### src/rtl/pipe_ctrl_unit.sv
// pipe_ctrl_unit
// Pipelined control unit for the RISC-V core. It decodes the instruction in
// decode into the control bundle, then carries {valid, bundle, rd} through
// NSTAGE stage registers so that each datapath stage sees the controls of its
// own instruction. It also resolves branch/jump redirect and the load-use
// interlock, and returns pc_sel, flush and stall to fetch/decode.
//
// Parameters
//   NSTAGE     stage registers after decode (legal 2..4); stage 0 is EX,
//              stage NSTAGE-1 is writeback
//   MEM_IDX    stage index that presents the data-memory write (1..NSTAGE-1)
//   LU_WINDOW  stages, starting at EX, whose loads interlock a dependent
//              instruction in decode; 0 disables the interlock
//
// Ports
//   clk, rst           clock and synchronous active-high reset
//   inst, inst_valid   instruction in decode and its valid flag
//   br_cond            branch comparator result for the instruction in EX
//   stall_ext          freezes every stage register (memory wait)
//   ex_*               operand selects, immediate type and branch/jump flags
//                      of the EX stage
//   mem_dm_wr          data-memory write enable at stage MEM_IDX
//   wb_*               register write enable, writeback muxes and destination
//   pc_sel             0 = take redirect target, 1 = PC+4
//   flush              kill the instruction in decode
//   stall              hold PC and the decode register
module pipe_ctrl_unit #(
    parameter int NSTAGE    = 2,
    parameter int MEM_IDX   = 1,
    parameter int LU_WINDOW = 1
) (
    input  logic        clk,
    input  logic        rst,
    input  logic [31:0] inst,
    input  logic        inst_valid,
    input  logic        br_cond,
    input  logic        stall_ext,
    output logic        ex_rb1_sel,
    output logic        ex_rb2_sel,
    output logic [2:0]  ex_sign_sel,
    output logic        ex_br1,
    output logic        ex_br2,
    output logic        mem_dm_wr,
    output logic        wb_rb_wr,
    output logic        wb_dm_sel,
    output logic        wb_dm_pc_sel,
    output logic [4:0]  wb_rd,
    output logic        pc_sel,
    output logic        flush,
    output logic        stall
);

    localparam int WB_IDX = NSTAGE - 1;

    localparam logic [6:0] OP_R      = 7'b0110011;
    localparam logic [6:0] OP_I      = 7'b0010011;
    localparam logic [6:0] OP_LOAD   = 7'b0000011;
    localparam logic [6:0] OP_STORE  = 7'b0100011;
    localparam logic [6:0] OP_BRANCH = 7'b1100011;
    localparam logic [6:0] OP_JAL    = 7'b1101111;
    localparam logic [6:0] OP_JALR   = 7'b1100111;
    localparam logic [6:0] OP_LUI    = 7'b0110111;
    localparam logic [6:0] OP_AUIPC  = 7'b0010111;

    typedef struct packed {
        logic       rb1Sel;
        logic       rb2Sel;
        logic [2:0] signSel;
        logic       br1;
        logic       br2;
        logic       dmWr;
        logic       rbWr;
        logic       dmSel;
        logic       dmPcSel;
        logic [4:0] rd;
    } ctrl_t;

    // Bubbles and reset stages carry this bundle so the select outputs sit at
    // their idle values whenever no real instruction occupies a stage.
    localparam ctrl_t CTRL_RESET = '{rb1Sel: 1'b0, rb2Sel: 1'b0, signSel: 3'd0,
                                     br1: 1'b0, br2: 1'b0, dmWr: 1'b0,
                                     rbWr: 1'b0, dmSel: 1'b1, dmPcSel: 1'b1,
                                     rd: 5'd0};

    logic [6:0]               opcode;
    logic [1:0]               funct3Lo;
    logic [4:0]               rs1;
    logic [4:0]               rs2;
    ctrl_t                    decoded;
    logic                     usesRs1;
    logic                     usesRs2;
    logic [NSTAGE-1:0]        valid_q;
    logic [NSTAGE-1:0]        valid_d;
    ctrl_t [NSTAGE-1:0]       stage_q;
    ctrl_t [NSTAGE-1:0]       stage_d;
    logic [NSTAGE-1:0]        luHit;
    logic                     loadUse;
    logic                     redirect;
    logic                     stage0Valid;
    ctrl_t                    stage0Bundle;
    logic                     unusedBits;

    assign opcode   = inst[6:0];
    assign funct3Lo = inst[13:12];
    assign rs1      = inst[19:15];
    assign rs2      = inst[24:20];

    // Instruction decode. Unknown opcodes keep the idle bundle, so they
    // travel down the pipe without enabling anything.
    always_comb begin
        decoded    = CTRL_RESET;
        decoded.rd = inst[11:7];
        usesRs1    = 1'b0;
        usesRs2    = 1'b0;
        case (opcode)
            OP_R: begin
                decoded.rb1Sel = 1'b1;
                decoded.rb2Sel = 1'b1;
                decoded.rbWr   = 1'b1;
                usesRs1        = 1'b1;
                usesRs2        = 1'b1;
            end
            OP_I: begin
                decoded.rb1Sel  = 1'b1;
                decoded.rbWr    = 1'b1;
                decoded.signSel = (funct3Lo == 2'b01) ? 3'd4 : 3'd0;
                usesRs1         = 1'b1;
            end
            OP_LOAD: begin
                decoded.rb1Sel = 1'b1;
                decoded.rbWr   = 1'b1;
                decoded.dmSel  = 1'b0;
                usesRs1        = 1'b1;
            end
            OP_STORE: begin
                decoded.rb1Sel  = 1'b1;
                decoded.signSel = 3'd7;
                decoded.dmWr    = 1'b1;
                usesRs1         = 1'b1;
                usesRs2         = 1'b1;
            end
            OP_BRANCH: begin
                decoded.signSel = 3'd3;
                decoded.br1     = 1'b1;
                usesRs1         = 1'b1;
                usesRs2         = 1'b1;
            end
            OP_JAL: begin
                decoded.signSel = 3'd2;
                decoded.br2     = 1'b1;
                decoded.rbWr    = 1'b1;
                decoded.dmPcSel = 1'b0;
            end
            OP_JALR: begin
                decoded.rb1Sel  = 1'b1;
                decoded.br2     = 1'b1;
                decoded.rbWr    = 1'b1;
                decoded.dmPcSel = 1'b0;
                usesRs1         = 1'b1;
            end
            OP_LUI, OP_AUIPC: begin
                decoded.signSel = 3'd1;
                decoded.rbWr    = 1'b1;
            end
            default: begin
                decoded = CTRL_RESET;
            end
        endcase
    end

    // A load (the only instruction with dmSel=0) in an interlock-window stage
    // whose non-zero rd feeds a source register of the decode instruction.
    for (genvar k = 0; k < NSTAGE; k++) begin : g_lu
        if (k < LU_WINDOW) begin : g_win
            assign luHit[k] = valid_q[k] & ~stage_q[k].dmSel
                            & (stage_q[k].rd != 5'd0)
                            & ((usesRs1 & (rs1 == stage_q[k].rd))
                             | (usesRs2 & (rs2 == stage_q[k].rd)));
        end else begin : g_nowin
            assign luHit[k] = 1'b0;
        end
    end

    assign loadUse  = inst_valid & (|luHit);
    assign redirect = valid_q[0] & (stage_q[0].br2 | (stage_q[0].br1 & br_cond));

    // Redirect outranks load-use: the decode instruction is on the wrong path,
    // so it becomes a bubble and there is nothing left to stall for.
    assign pc_sel = ~redirect;
    assign flush  = redirect & ~stall_ext;
    assign stall  = stall_ext | (loadUse & ~redirect);

    assign stage0Valid  = inst_valid & ~redirect & ~loadUse;
    assign stage0Bundle = stage0Valid ? decoded : CTRL_RESET;
    assign valid_d      = {valid_q[NSTAGE-2:0], stage0Valid};
    assign stage_d      = {stage_q[NSTAGE-2:0], stage0Bundle};

    // Stage registers: reset clears everything, stall_ext freezes every
    // stage, otherwise the pipe shifts by one with decode entering stage 0.
    always_ff @(posedge clk) begin
        if (rst) begin
            valid_q <= '0;
            stage_q <= {NSTAGE{CTRL_RESET}};
        end else if (!stall_ext) begin
            valid_q <= valid_d;
            stage_q <= stage_d;
        end
    end

    assign ex_rb1_sel   = stage_q[0].rb1Sel;
    assign ex_rb2_sel   = stage_q[0].rb2Sel;
    assign ex_sign_sel  = stage_q[0].signSel;
    assign ex_br1       = valid_q[0] & stage_q[0].br1;
    assign ex_br2       = valid_q[0] & stage_q[0].br2;
    assign mem_dm_wr    = valid_q[MEM_IDX] & stage_q[MEM_IDX].dmWr;
    assign wb_rb_wr     = valid_q[WB_IDX] & stage_q[WB_IDX].rbWr;
    assign wb_dm_sel    = stage_q[WB_IDX].dmSel;
    assign wb_dm_pc_sel = stage_q[WB_IDX].dmPcSel;
    assign wb_rd        = stage_q[WB_IDX].rd;

    // Immediate fields and the EX-only controls of the last stage are
    // deliberately left unread.
    assign unusedBits = ^{inst[31:25], inst[14], stage_q[WB_IDX]};

endmodule

### config.mk
export PLATFORM = ihp-sg13g2
export DESIGN_NAME = pipe_ctrl_unit
export DESIGN_NICKNAME = d
export VERILOG_FILES = /design/src/rtl/pipe_ctrl_unit.sv
export SDC_FILE = /design/constraint.sdc
export NUM_CORES = 1
export LEC_CHECK = 0
export BUFFER_PORTS_ARGS = -buffer_cell sg13g2_buf_1
export CAP_MARGIN = 15
export CORE_UTILIZATION = 45
export DETAILED_ROUTE_END_ITERATION = 8
export GPL_TIMING_DRIVEN = 0
export PLACE_DENSITY_LB_ADDON = 0.3
export RECOVER_POWER = 100
export SLEW_MARGIN = 20
export SYNTH_ARGS = -nofsm -noshare
export SYNTH_HDL_FRONTEND = slang
export SYNTH_SLANG_ARGS = --single-unit
### constraint.sdc
create_clock -name clk -period 2.31 [get_ports clk]
set_input_delay 0.693 -clock clk [delete_from_list [all_inputs] [get_ports clk]]
set_output_delay 0.693 -clock clk [all_outputs]
set_load 0.1 [all_outputs]
### ihp-sg13g2_excerpts/config.mk
# Excerpt of ihp-sg13g2/config.mk
# The design's config.mk overrides what is set with ?=.
export DONT_USE_CELLS += \
sg13g2_lgcp_1 \
sg13g2_sighold \
sg13g2_slgcp_1 \
sg13g2_dfrbp_2
export CORE_MARGIN ?= 17.5
export PLACE_DENSITY ?= 0.65
export MIN_ROUTING_LAYER    ?= Metal2
export MAX_ROUTING_LAYER    ?= Metal5
### ihp-sg13g2_excerpts/tech.lef
# Excerpt of ihp-sg13g2/lef/sg13g2_tech.lef
LAYER Metal2
  TYPE ROUTING ;
  DIRECTION VERTICAL ;
  PITCH 0.48 ;
  WIDTH 0.20 ;
END Metal2
LAYER Metal3
  TYPE ROUTING ;
  DIRECTION HORIZONTAL ;
  PITCH 0.42 ;
  WIDTH 0.20 ;
END Metal3
LAYER Metal4
  TYPE ROUTING ;
  DIRECTION VERTICAL ;
  PITCH 0.48 ;
  WIDTH 0.20 ;
END Metal4
LAYER Metal5
  TYPE ROUTING ;
  DIRECTION HORIZONTAL ;
  PITCH 0.42 ;
  WIDTH 0.20 ;
END Metal5
# Excerpt of ihp-sg13g2/lef/sg13g2_stdcell.lef
SITE CoreSite
  CLASS CORE ;
  SIZE 0.48 BY 3.78 ;
END CoreSite
### ihp-sg13g2_excerpts/setRC.tcl
# Excerpt of ihp-sg13g2/setRC.tcl
# kohm/um and pF/um, for estimates until the routed wires are extracted.
set_layer_rc -layer Metal2 -resistance 2.53519E-03 -capacitance 1.69121E-04
set_layer_rc -layer Metal3 -resistance 1.54329E-03 -capacitance 1.82832E-04
set_layer_rc -layer Metal4 -resistance 6.31424E-04 -capacitance 1.66454E-04
set_layer_rc -layer Metal5 -resistance 6.84051E-04 -capacitance 8.57431E-05
set_wire_rc -signal -resistance 2.07259E-03 -capacitance 1.73072E-04
set_wire_rc -clock -resistance 2.48603E-03 -capacitance 1.44812E-04
### ihp-sg13g2_excerpts/cells.lib
/* Parts of the Liberty data used for synthesis and timing (excerpt, values as in the source). It
   holds, for a selection of cell families, the type with the most instances after synthesis of run
   1. It also covers part of the worst setup path after layout of run 1. Some of that path's arcs
   have their delay table, in full. Of an arc's conditions, only those that set its delay on the
   path are kept. Further tables are examples, with their first few index points only. Everything
   else is left out. */
/* ihp-sg13g2/lib/sg13g2_stdcell_typ_1p20V_25C.lib */
library (sg13g2_stdcell_typ_1p20V_25C) {
  delay_model : table_lookup;
  capacitive_load_unit (1,pf);
  leakage_power_unit : "1pW";
  time_unit : "1ns";
  voltage_unit : "1V";
  nom_temperature : 25;
  nom_voltage : 1.2;
  operating_conditions (sg13g2_stdcell_typ_1p20V_25C) {
    process : 1;
    temperature : 25;
    voltage : 1.2;
  }
  lu_table_template (TIMING_DELAY_7x7ds1) {
    variable_1 : input_net_transition;
    variable_2 : total_output_net_capacitance;
  }
  power_lut_template (passive_POWER_7x1ds1) {
    variable_1 : input_transition_time;
  }
  cell (sg13g2_a21o_1) {
    area : 12.7008;
    pin (X) {
      direction : "output";
      function : "((A1*A2)+B1)";
      timing () {
        related_pin : "A2";
        timing_sense : positive_unate;
        timing_type : combinational;
        when : "!B1";
        cell_rise (TIMING_DELAY_7x7ds1) {
          index_1 ("0.0186, 0.0966, 0.174, 0.3294, 0.6408, 1.263, 2.5074");
          index_2 ("0.001, 0.0234, 0.039, 0.0648, 0.108, 0.18, 0.3");
          values ( \
            "0.0846909, 0.155278, 0.199183, 0.271057, 0.390935, 0.59023, 0.922085", \
            "0.117911, 0.188922, 0.232824, 0.304773, 0.424575, 0.62442, 0.95584", \
            "0.142171, 0.214277, 0.258252, 0.330322, 0.450171, 0.649512, 0.981379", \
            "0.17877, 0.252846, 0.296815, 0.3688, 0.488619, 0.687889, 1.01985", \
            "0.232075, 0.311295, 0.355585, 0.427341, 0.546953, 0.74658, 1.07855", \
            "0.304253, 0.394796, 0.439326, 0.510855, 0.629981, 0.829792, 1.16153", \
            "0.400099, 0.509819, 0.556676, 0.629451, 0.749362, 0.949057, 1.28164" \
          );
        }
      }
    }
    pin (A1) {
      direction : "input";
      capacitance : 0.00271758;
    }
    pin (A2) {
      direction : "input";
      capacitance : 0.00280734;
    }
    pin (B1) {
      direction : "input";
      capacitance : 0.00263163;
    }
  }
  cell (sg13g2_buf_2) {
    area : 9.072;
    pin (X) {
      direction : "output";
      function : "A";
      timing () {
        related_pin : "A";
        timing_sense : positive_unate;
        timing_type : combinational;
        cell_rise (TIMING_DELAY_7x7ds1) {
          index_1 ("0.0186, 0.0966, 0.174, 0.3294, 0.6408, 1.263, 2.5074");
          index_2 ("0.001, 0.0468, 0.078, 0.1296, 0.216, 0.36, 0.6");
          values ( \
            "0.0560683, 0.126202, 0.169967, 0.241918, 0.362315, 0.562233, 0.895548", \
            "0.0935084, 0.164723, 0.20844, 0.280341, 0.400506, 0.601202, 0.934418", \
            "0.117733, 0.190429, 0.234213, 0.306203, 0.42641, 0.626761, 0.960431", \
            "0.152792, 0.229717, 0.272788, 0.344359, 0.46425, 0.664215, 0.997503", \
            "0.200937, 0.287749, 0.330368, 0.401223, 0.520785, 0.719891, 1.05289", \
            "0.26609, 0.368462, 0.411913, 0.48229, 0.601108, 0.800279, 1.13212", \
            "0.354724, 0.48041, 0.528316, 0.600564, 0.719995, 0.917843, 1.24889" \
          );
        }
      }
    }
    pin (A) {
      direction : "input";
      capacitance : 0.00261926;
    }
  }
  cell (sg13g2_dfrbpq_1) {
    area : 48.9888;
    cell_leakage_power : 510.516;
    pin (Q) {
      direction : "output";
      function : "IQ";
    }
    pin (CLK) {
      direction : "input";
      capacitance : 0.00276968;
      internal_power () {
        rise_power (passive_POWER_7x1ds1) {
          index_1 ("0.0186, 0.0966, 0.174");
          values ( \
            "0.0110468, 0.0106605, 0.0106869" \
          );
        }
      }
    }
    pin (D) {
      direction : "input";
      capacitance : 0.00141962;
    }
    pin (RESET_B) {
      direction : "input";
      capacitance : 0.00508666;
    }
    ff (IQ,IQN) {
      clear : "RESET_B'";
      clocked_on : "CLK";
      next_state : "D";
    }
  }
  cell (sg13g2_nand2_1) {
    area : 7.2576;
    cell_leakage_power : 81.2456;
    pin (Y) {
      direction : "output";
      function : "!(A*B)";
    }
    pin (A) {
      direction : "input";
      capacitance : 0.00288593;
    }
    pin (B) {
      direction : "input";
      capacitance : 0.00297812;
    }
  }
  cell (sg13g2_o21ai_1) {
    area : 9.072;
    cell_leakage_power : 126.64;
    pin (Y) {
      direction : "output";
      function : "!((A1+A2)*B1)";
    }
    pin (A1) {
      direction : "input";
      capacitance : 0.00337155;
    }
    pin (A2) {
      direction : "input";
      capacitance : 0.0033406;
    }
    pin (B1) {
      direction : "input";
      capacitance : 0.00320963;
    }
  }
  cell (sg13g2_or4_1) {
    area : 14.5152;
    pin (X) {
      direction : "output";
      function : "(A+B+C+D)";
      timing () {
        related_pin : "D";
        timing_sense : positive_unate;
        timing_type : combinational;
        cell_fall (TIMING_DELAY_7x7ds1) {
          index_1 ("0.0186, 0.0966, 0.174, 0.3294, 0.6408, 1.263, 2.5074");
          index_2 ("0.001, 0.0234, 0.039, 0.0648, 0.108, 0.18, 0.3");
          values ( \
            "0.140717, 0.227439, 0.269335, 0.331066, 0.429531, 0.590212, 0.856676", \
            "0.166576, 0.253652, 0.295168, 0.357419, 0.455544, 0.61642, 0.883114", \
            "0.190548, 0.278023, 0.319844, 0.382225, 0.48088, 0.641735, 0.908405", \
            "0.228767, 0.317814, 0.359922, 0.422907, 0.522306, 0.683671, 0.950641", \
            "0.28448, 0.377771, 0.420189, 0.482628, 0.582711, 0.744735, 1.0125", \
            "0.356484, 0.462667, 0.506908, 0.571073, 0.669032, 0.830473, 1.09893", \
            "0.458188, 0.582065, 0.629707, 0.696459, 0.79715, 0.960207, 1.22607" \
          );
        }
      }
    }
    pin (A) {
      direction : "input";
      capacitance : 0.00258785;
    }
    pin (B) {
      direction : "input";
      capacitance : 0.00249715;
    }
    pin (C) {
      direction : "input";
      capacitance : 0.00246439;
    }
    pin (D) {
      direction : "input";
      capacitance : 0.00238229;
    }
  }
}
**The excerpt's cells in the synthesized netlist of run 1**

Instances and area:

| library cell | number | total area (sq um) |
|---|---|---|
| nand2_1 | 33 | 239.5 |
| dfrbpq_1 | 27 | 1,322.7 |
| o21ai_1 | 23 | 208.7 |
| or4_1 | 2 | 29.0 |
| a21o_1 | 1 | 12.7 |
| buf_2 | 1 | 9.1 |
| other types (25) | 107 | 1,099.5 |
| total | 194 | 2,921.2 |

**Worst setup path after layout of run 1, arc by arc**

With extracted wires. A load is pins plus wire; the timer also models wire resistance, so a delay can differ from the table's value at that load.

- Path kind: in2out
- Input arrival: 0.6930 ns

Arc by arc:

| library cell | arc | edge in and out | wire delay to the input (ns) | input transition (ns) | load (pF) | arc delay (ns) | arrival at the output (ns) |
|---|---|---|---|---|---|---|---|
| buf_2 | A -> X | rise -> rise | 0.0001 | 0.0001 | 0.0160 | 0.0699 | 0.7630 |
| nand2_2 | B -> Y | rise -> fall | 0.0002 | 0.0420 | 0.0062 | 0.0524 | 0.8155 |
| or3_1 | C -> X | fall -> fall | 0.0001 | 0.0340 | 0.0040 | 0.1282 | 0.9438 |
| buf_4 | A -> X | fall -> fall | 0.0000 | 0.0365 | 0.0261 | 0.0883 | 1.0322 |
| or4_1 | D -> X | fall -> fall | 0.0004 | 0.0340 | 0.0038 | 0.1566 | 1.1892 |
| a221oi_1 | A1 -> Y | fall -> rise | 0.0000 | 0.0440 | 0.0053 | 0.1549 | 1.3441 |
| buf_4 | A -> X | rise -> rise | 0.0001 | 0.1343 | 0.0120 | 0.1361 | 1.4803 |
| a21o_1 | A2 -> X | rise -> rise | 0.0002 | 0.0343 | 0.0094 | 0.1178 | 1.5982 |
| buf_8 | A -> X | rise -> rise | 0.0000 | 0.0539 | 0.1042 | 0.1123 | 1.7106 |

- Data arrival time: 1.7126 ns
- Data required time: 1.6170 ns
- Setup slack: -0.0956 ns

==> run_results.csv, run 1 <==
group,metric,value,unit
cts,clockRootBuffer,"buf_4",
route,first_pass_iters,4,
timing,worst_slack,-95.60,ps
setup_path,cp-end-kind,"primary output",
global_route,grt_overflow_total,0,
cts,clockBufferDepth,2,
worst_hold_path,min_path_type,"flop to flop",
yosys,synth_flop_cell,"dfrbpq_1",
route,avgViaCountPerCell,5.176,
route,drc,0,
layout,n_antenna_cell,0,
yosys,syn_inst,194,
floorplanning,tapCellCount,0,
timing,hold_viol,0,
outcome,violations,"negative setup slack",
cts,cts-buffers-inserted,5,
route,wl_metal4,65,microns
global_route,grt_pass1_vias,1543,
yosys,synth_most_common_cell,"nand2_1",
yosys,ys_warn_count,1,
cts,clock_latency,200,ps
route,drt-total-wl,5.843,mm
timing,fin_crit,2406,ps
outcome,status,"complete, but fails checks",
pwr,p_per_area,238.7,nW/um^2
timing,rsz0062_at_grt,"yes",
route,vias,1496,
timing,hold-worst-slack,288.5,ps
placed_design,port_buffers,46,
timing,drv_slew,0,
timing,tightest_slew,432.2,ps
timing,finalSetupTns,-200.2,ps
route,wl_metal2,3.276,mm
pwr,ir_worst_vdd,1690,uV
floorplanning,ios,56,
placed_design,place_area,3511,sq um
timing,final-setup-viol-count,9,
yosys,yosys-top-cells-area,"dfrbpq_1 (45%), nand2_1 (8.2%), o21ai_1 (7.1%)",
timing,slew_headroom,0.8276,
timing,clock_skew,3.780,ps
placed_design,place_ws,-517.7,ps
cts,clk_pin_slew_worst_paths,50,ps
run,maxCapViolations,0,
cts,cts_max_level,2,
route,metal3WireLength,2.501,mm
yosys,yosysSeqAreaShare,0.4528,
yosys,ys_ff_latch,27,
layout,fin_nets,327,
timing,drv_fanout,0,
timing,timing.final.crit_share,1.041,
placed_design,gp_congestion,0.5230,
floorplanning,die_h,115.6,microns
yosys,avgSynthCellArea,15.06,sq um
setup_path,path_max_fanout,6,
layout,syn2layout_area_growth,26.34,%
route,wl_per_cell,20.22,microns
route,highest_layer,"Metal4",
setup_path,worstPathRequired,1620,ps
yosys,synth_common_cells,"nand2_1 (33), dfrbpq_1 (27), o21ai_1 (23), a21oi_1 (13), buf_1 (13)",
global_route,grt_antenna_before_repair,0,
route,drt_iter0_drc,71,
yosys,synth_area,2921,sq um
pwr,p_leak,157.9,nW
route,ant_nets,0,
floorplanning,initial_core_util,0.4820,
global_route,grt_util_all_layers,0.06185,
setup_path,worstPathArrival,1710,ps
yosys,yosysTopAreaCell,"dfrbpq_1",
floorplanning,rows,20,
floorplanning,die-area,13360,sq um
yosys,ys_types,31,
global_route,grt_max_degree,9,
layout,drive_above_1_share,0.08651,
global_route,grt_pass1_wl,9.352,mm
placed_design,dp_hpwl,4.718,mm
cts,clock-sinks,27,
floorplanning,dieWidth,115.6,microns
floorplanning,core,6060,sq um
timing,max_freq,0.4157,GHz
cts,cts_tree,"built",
yosys,yosys.area.top_type_share,0.4528,
setup_path,start_kind,"input pin",
layout,fin_area,3690,sq um
setup_path,crit_type,"input pin to primary output",
-- power by group --
part	switching (mW)	internal, mW
clock network	0.0988	0.0814
logic	0.0422	0.0331
registers	0.00196	0.623
total	0.143	0.738
-- final timing paths --
kind / startpoint / depth (start not counted) / endpoint / slack, ps
min: stage_d[24] / 2 / stage_d[24] / 290
min reg2reg: stage_d[24] / 2 / stage_d[24] / 290
max: inst[0] / 9 / stall / -100
max reg2reg: stage_d[19] / 9 / ex_rb1_sel / 250
-- registers in the layout, indices dropped and copies added, names as in the netlist --
name and count:
wb_dm_pc_sel 1, ex_sign_sel 3, ex_rb2_sel 1, ex_rb1_sel 1, wb_dm_sel 1, stage_q 2
wb_rd 5, valid_q 2, stage_d 11
-- metal layers --
metal | up-vias | track usage
Metal5 | - | 0
Metal4 | 0 | 0
Metal3 | 15 | 0.09379
Metal2 | 647 | 0.1625
Metal1 | 834 | -
-- placed cells by master (no fill, tap or decap) --
master / Yosys / routed
a21o_1: 1 / 1
a21oi_1: 13 / 12
a21oi_2: 0 / 1
a221oi_1: 1 / 1
and2_1: 7 / 7
and3_1: 1 / 1
and4_1: 1 / 1
buf_1: 13 / 67
buf_2: 1 / 7
buf_4: 3 / 9
buf_8: 0 / 2
dfrbpq_1: 27 / 27
dlygate4sd3_1: 0 / 1
inv_1: 4 / 5
mux2_1: 2 / 2
nand2_1: 33 / 31
nand2_2: 1 / 3
nand2b_1: 11 / 11
nand2b_2: 1 / 1
nand3_1: 5 / 5
nand3b_1: 4 / 4
nand4_1: 4 / 4
nor2_1: 5 / 4
nor2_2: 0 / 1
nor2b_1: 5 / 5
nor3_1: 7 / 6
nor3_2: 0 / 1
nor4_1: 3 / 3
o21ai_1: 23 / 23
or2_1: 3 / 3
or3_1: 1 / 1
or4_1: 2 / 2
tiehi: 1 / 27
xnor2_1: 7 / 7
xor2_1: 3 / 3
-- kinds of logic after synthesis --
group / count (synthesis) / synth area share
xor gates and xnor gates: 10 / 0.04969
muxes: 2 / 0.01242
other: 1 / 0.002484
AOI/OAI and AO/OA: 38 / 0.1211
DFF: 27 / 0.4528
and+or+nand+nor: 94 / 0.2882
buffers and inverters: 22 / 0.07329
-- worst max-delay path, stage by stage --
cell and delay, ps:
buf_2 70, nand2_2 50, or3_1 130, buf_4 90, or4_1 160, a221oi_1 150
buf_4 140, a21o_1 120, buf_8 110
-- through the flow --
step,instances,util,power [mW]
after detailed placement,274,0.5793,0.7004
after floorplan,220,-,0.6751
after CTS,286,0.6075,0.8851
final,289,0.6090,0.8810
after global placement,266,0.5698,0.6963
after global routing,289,0.6090,0.9156
-- repair_timing --
item                                    in CTS  in global routing
gates resized for setup                     13                  4
cloned                                       0                  0
hold buffers                                 0                  0
setup buffers                                6                  3
pin swaps                                    3                  3
endpoints found under the setup margin       1                  1
-- final cells by class --
cell class / instances / area [sq um]
Fill cell: 361 / 2370
Multi-Input combinational cell: 144 / 1401
Sequential cell: 27 / 1323
Timing Repair Buffer: 63 / 508.0
Tie cell: 27 / 196.0
Buffer: 18 / 163.3
Clock buffer: 5 / 72.58
Inverter: 4 / 21.77
Clock inverter: 1 / 5.443
No activity file was read; power rests on OpenSTA's default activity.
==> run 2, diff against run 1 <==
--- a/config.mk
+++ b/config.mk
@@ -5,10 +5,10 @@
 export SDC_FILE = /design/constraint.sdc
 export NUM_CORES = 1
 export LEC_CHECK = 0
-export BUFFER_PORTS_ARGS = -buffer_cell sg13g2_buf_1
 export CAP_MARGIN = 15
 export CORE_UTILIZATION = 45
 export DETAILED_ROUTE_END_ITERATION = 8
+export DONT_BUFFER_PORTS = 1
 export GPL_TIMING_DRIVEN = 0
 export PLACE_DENSITY_LB_ADDON = 0.3
 export RECOVER_POWER = 100
==> run 2 against run 1 <==
Critical path type unchanged; clock power is essentially flat; the flow still finishes with violations (negative setup slack); critical path depth shrank 2; largest cell class unchanged; sequential power is essentially flat; via count shrank 8.2%; die area is the same; utilization shrank 4.0 points; final area shrank 6.5%; critical endpoint unchanged; largest power group unchanged; routed wire length grew 1.3%; register-to-register slack gained 390 ps.
==> run_results.csv, run 2 (synthesized netlist as in run 1, its figures left out) <==
group,metric,value,unit
timing,worst_slack,-143.5,ps
route,drt-total-wl,5.921,mm
cts,clockRootBuffer,"buf_4",
layout,drive_above_1_share,0.08032,
timing,max_freq,0.4076,GHz
setup_path,crit_chain,"buf_16, buf_16, nand2b_2, or4_1, a221oi_1, buf_4, a21o_2",
placed_design,port_buffers,0,
setup_path,worstPathArrival,1760,ps
route,vias,1374,
cts,clock-sinks,27,
outcome,status,"complete, but fails checks",
timing,drv_fanout,0,
layout,final_common_cell,"buf_1",
setup_path,cp_top_family,"compound AO/OA/AOI/OAI gates",
route,drc,0,
layout,fin_area,3449,sq um
layout,n_antenna_cell,0,
layout,syn2layout_area_growth,18.07,%
layout,regArea,1323,sq um
pwr,pwr-share-comb,0.071,
floorplanning,die_h,115.6,microns
cts,clock_latency,200,ps
setup_path,worstPathRequired,1620,ps
cts,cts_max_level,2,
pwr,p_seq_frac,0.720,
pwr,ir_worst_vdd,2980,uV
global_route,grt_overflow_total,0,
timing,final-setup-viol-count,1,
cts,cts_tree,"built",
timing,drv_slew,0,
global_route,grt_pass1_vias,1389,
floorplanning,dieWidth,115.6,microns
setup_path,critPathBufInv,3,
setup_path,slowest_delay,260,ps
setup_path,start_kind,"input pin",
setup_path,cp-end-kind,"primary output",
layout,largest_reg_flops,11,
floorplanning,tapCellCount,0,
pwr,finalPower,0.8696,mW
setup_path,crit_type,"input pin to primary output",
route,drt_iter0_drc,83,
floorplanning,core,6060,sq um
floorplanning,rows,20,
floorplanning,ios,56,
cts,cts-buffers-inserted,5,
worst_hold_path,min_path_type,"flop to flop",
setup_path,critPathMostFrequentCell,"buf_16",
placed_design,place_area,3177,sq um
layout,multi_input_area,1401,sq um
route,first_pass_iters,4,
route,wl_per_cell,23.78,microns
cts,clk_pin_slew_worst_paths,50,ps
layout,fillers,364,
route,avgViaCountPerCell,5.518,
placed_design,gp_congestion,0.4992,
pwr,p_int,0.7323,mW
layout,fin_util,0.5692,
run,maxCapViolations,0,
global_route,grt_antenna_before_repair,0,
layout,layout_common_cells,"buf_1 (34), nand2_1 (31), dfrbpq_1 (27), tiehi (27), o21ai_1 (23)",
timing,rsz0062_at_grt,"yes",
global_route,grt_max_degree,9,
setup_path,path_max_fanout,7,
timing,slew_headroom,0.8127,
timing,timing.final.crit_share,1.062,
timing,hold-worst-slack,291.1,ps
floorplanning,die-area,13360,sq um
floorplanning,initial_core_util,0.4820,
timing,clock_skew,3.871,ps
setup_path,cp_slowest_cell,"a21o_2",
layout,fin_nets,287,
route,ant_nets,0,
timing,tightest_slew,469.7,ps
pwr,net-switching-power,0.1371,mW
pwr,netSwitchingFraction,0.1577,
placed_design,dp_hpwl,4.637,mm
cts,clockBufferDepth,2,
global_route,grt_pass1_wl,8.812,mm
pwr,p_leak,172.7,nW
global_route,grt_util_all_layers,0.05914,
placed_design,place_ws,-401.5,ps
timing,hold_viol,0,
pwr,clock_power_share,0.209,
outcome,violations,"negative setup slack",
timing,fin_crit,2453,ps
pwr,p_per_area,252.1,nW/um^2
[run 2: changes by cell type in the layout (fill, tap and decap cells not counted), sizes merged]
cell and change:
buf -39, dlygate4sd3 -1
[run 2: worst paths after layout]
check	cells after the start	end	start	slack, ps
setup / recovery	7	stall	inst[4]	-140
hold / removal	2	ex_sign_sel[1]	ex_sign_sel[1]	290
setup reg to reg	9	stage_d[19]	stage_d[17]	640
hold reg to reg	2	ex_sign_sel[1]	ex_sign_sel[1]	290
[run 2: power groups by stage]
stage | Clock [mW] | Sequential [mW] | Combinational (mW)
floorplan | 0 | 0.634 | 0.0410
global placement | 0 | 0.635 | 0.0471
detailed placement | 0 | 0.635 | 0.0505
CTS | 0.189 | 0.626 | 0.0509
global route | 0.206 | 0.625 | 0.0673
finish | 0.182 | 0.626 | 0.0614
[run 2: worst reg2reg max path, stage by stage, from the launching register on]
cell      delay, ps
dfrbpq_1        250
xnor2_1         120
nand3_1         130
or4_1           230
a221oi_1        170
buf_4           150
buf_1           110
buf_16           90
buf_1           180
o21ai_1         120
[run 2: final cells by class]
cell class              instances  area share
clock inverters                 1    0.001578
repair buffers                 23     0.05997
tie cells                      27     0.05681
clock buffers                   5     0.02104
flip-flops and latches         27      0.3835
multi-input cells             144      0.4061
inverters                       4    0.006312
plain buffers                  18     0.06470
[run 2: repair_timing]
item                       in CTS  in global routing
gates resized for setup         1                 10
gates cloned                    0                  0
setup buffers                   0                 15
setup endpoints to repair       2                  2
hold buffers                    0                  0
pin swaps                       0                  3
[run 2: routing by layer]
| layer | track usage | share of wire | vias to the layer above | wire (microns) |
|---|---|---|---|---|
| Metal4 | 0 | 0.017 | 2 | 98 |
| Metal3 | 0.08908 | 0.41 | 25 | 2432 |
| Metal1 | - | - | 757 | - |
| Metal5 | 0 | 0.0037 | - | 22 |
| Metal2 | 0.1562 | 0.57 | 590 | 3367 |
[run 2: through the flow]
step | std cells | setup TNS, ps
4_1_cts | 234 | -627.3
3_5_place_dp | 228 | -755.2
3_3_place_gp | 220 | -624.5
5_1_grt | 249 | -206.0
2_1_floorplan | 220 | -405.3
6_report | 249 | -143.5
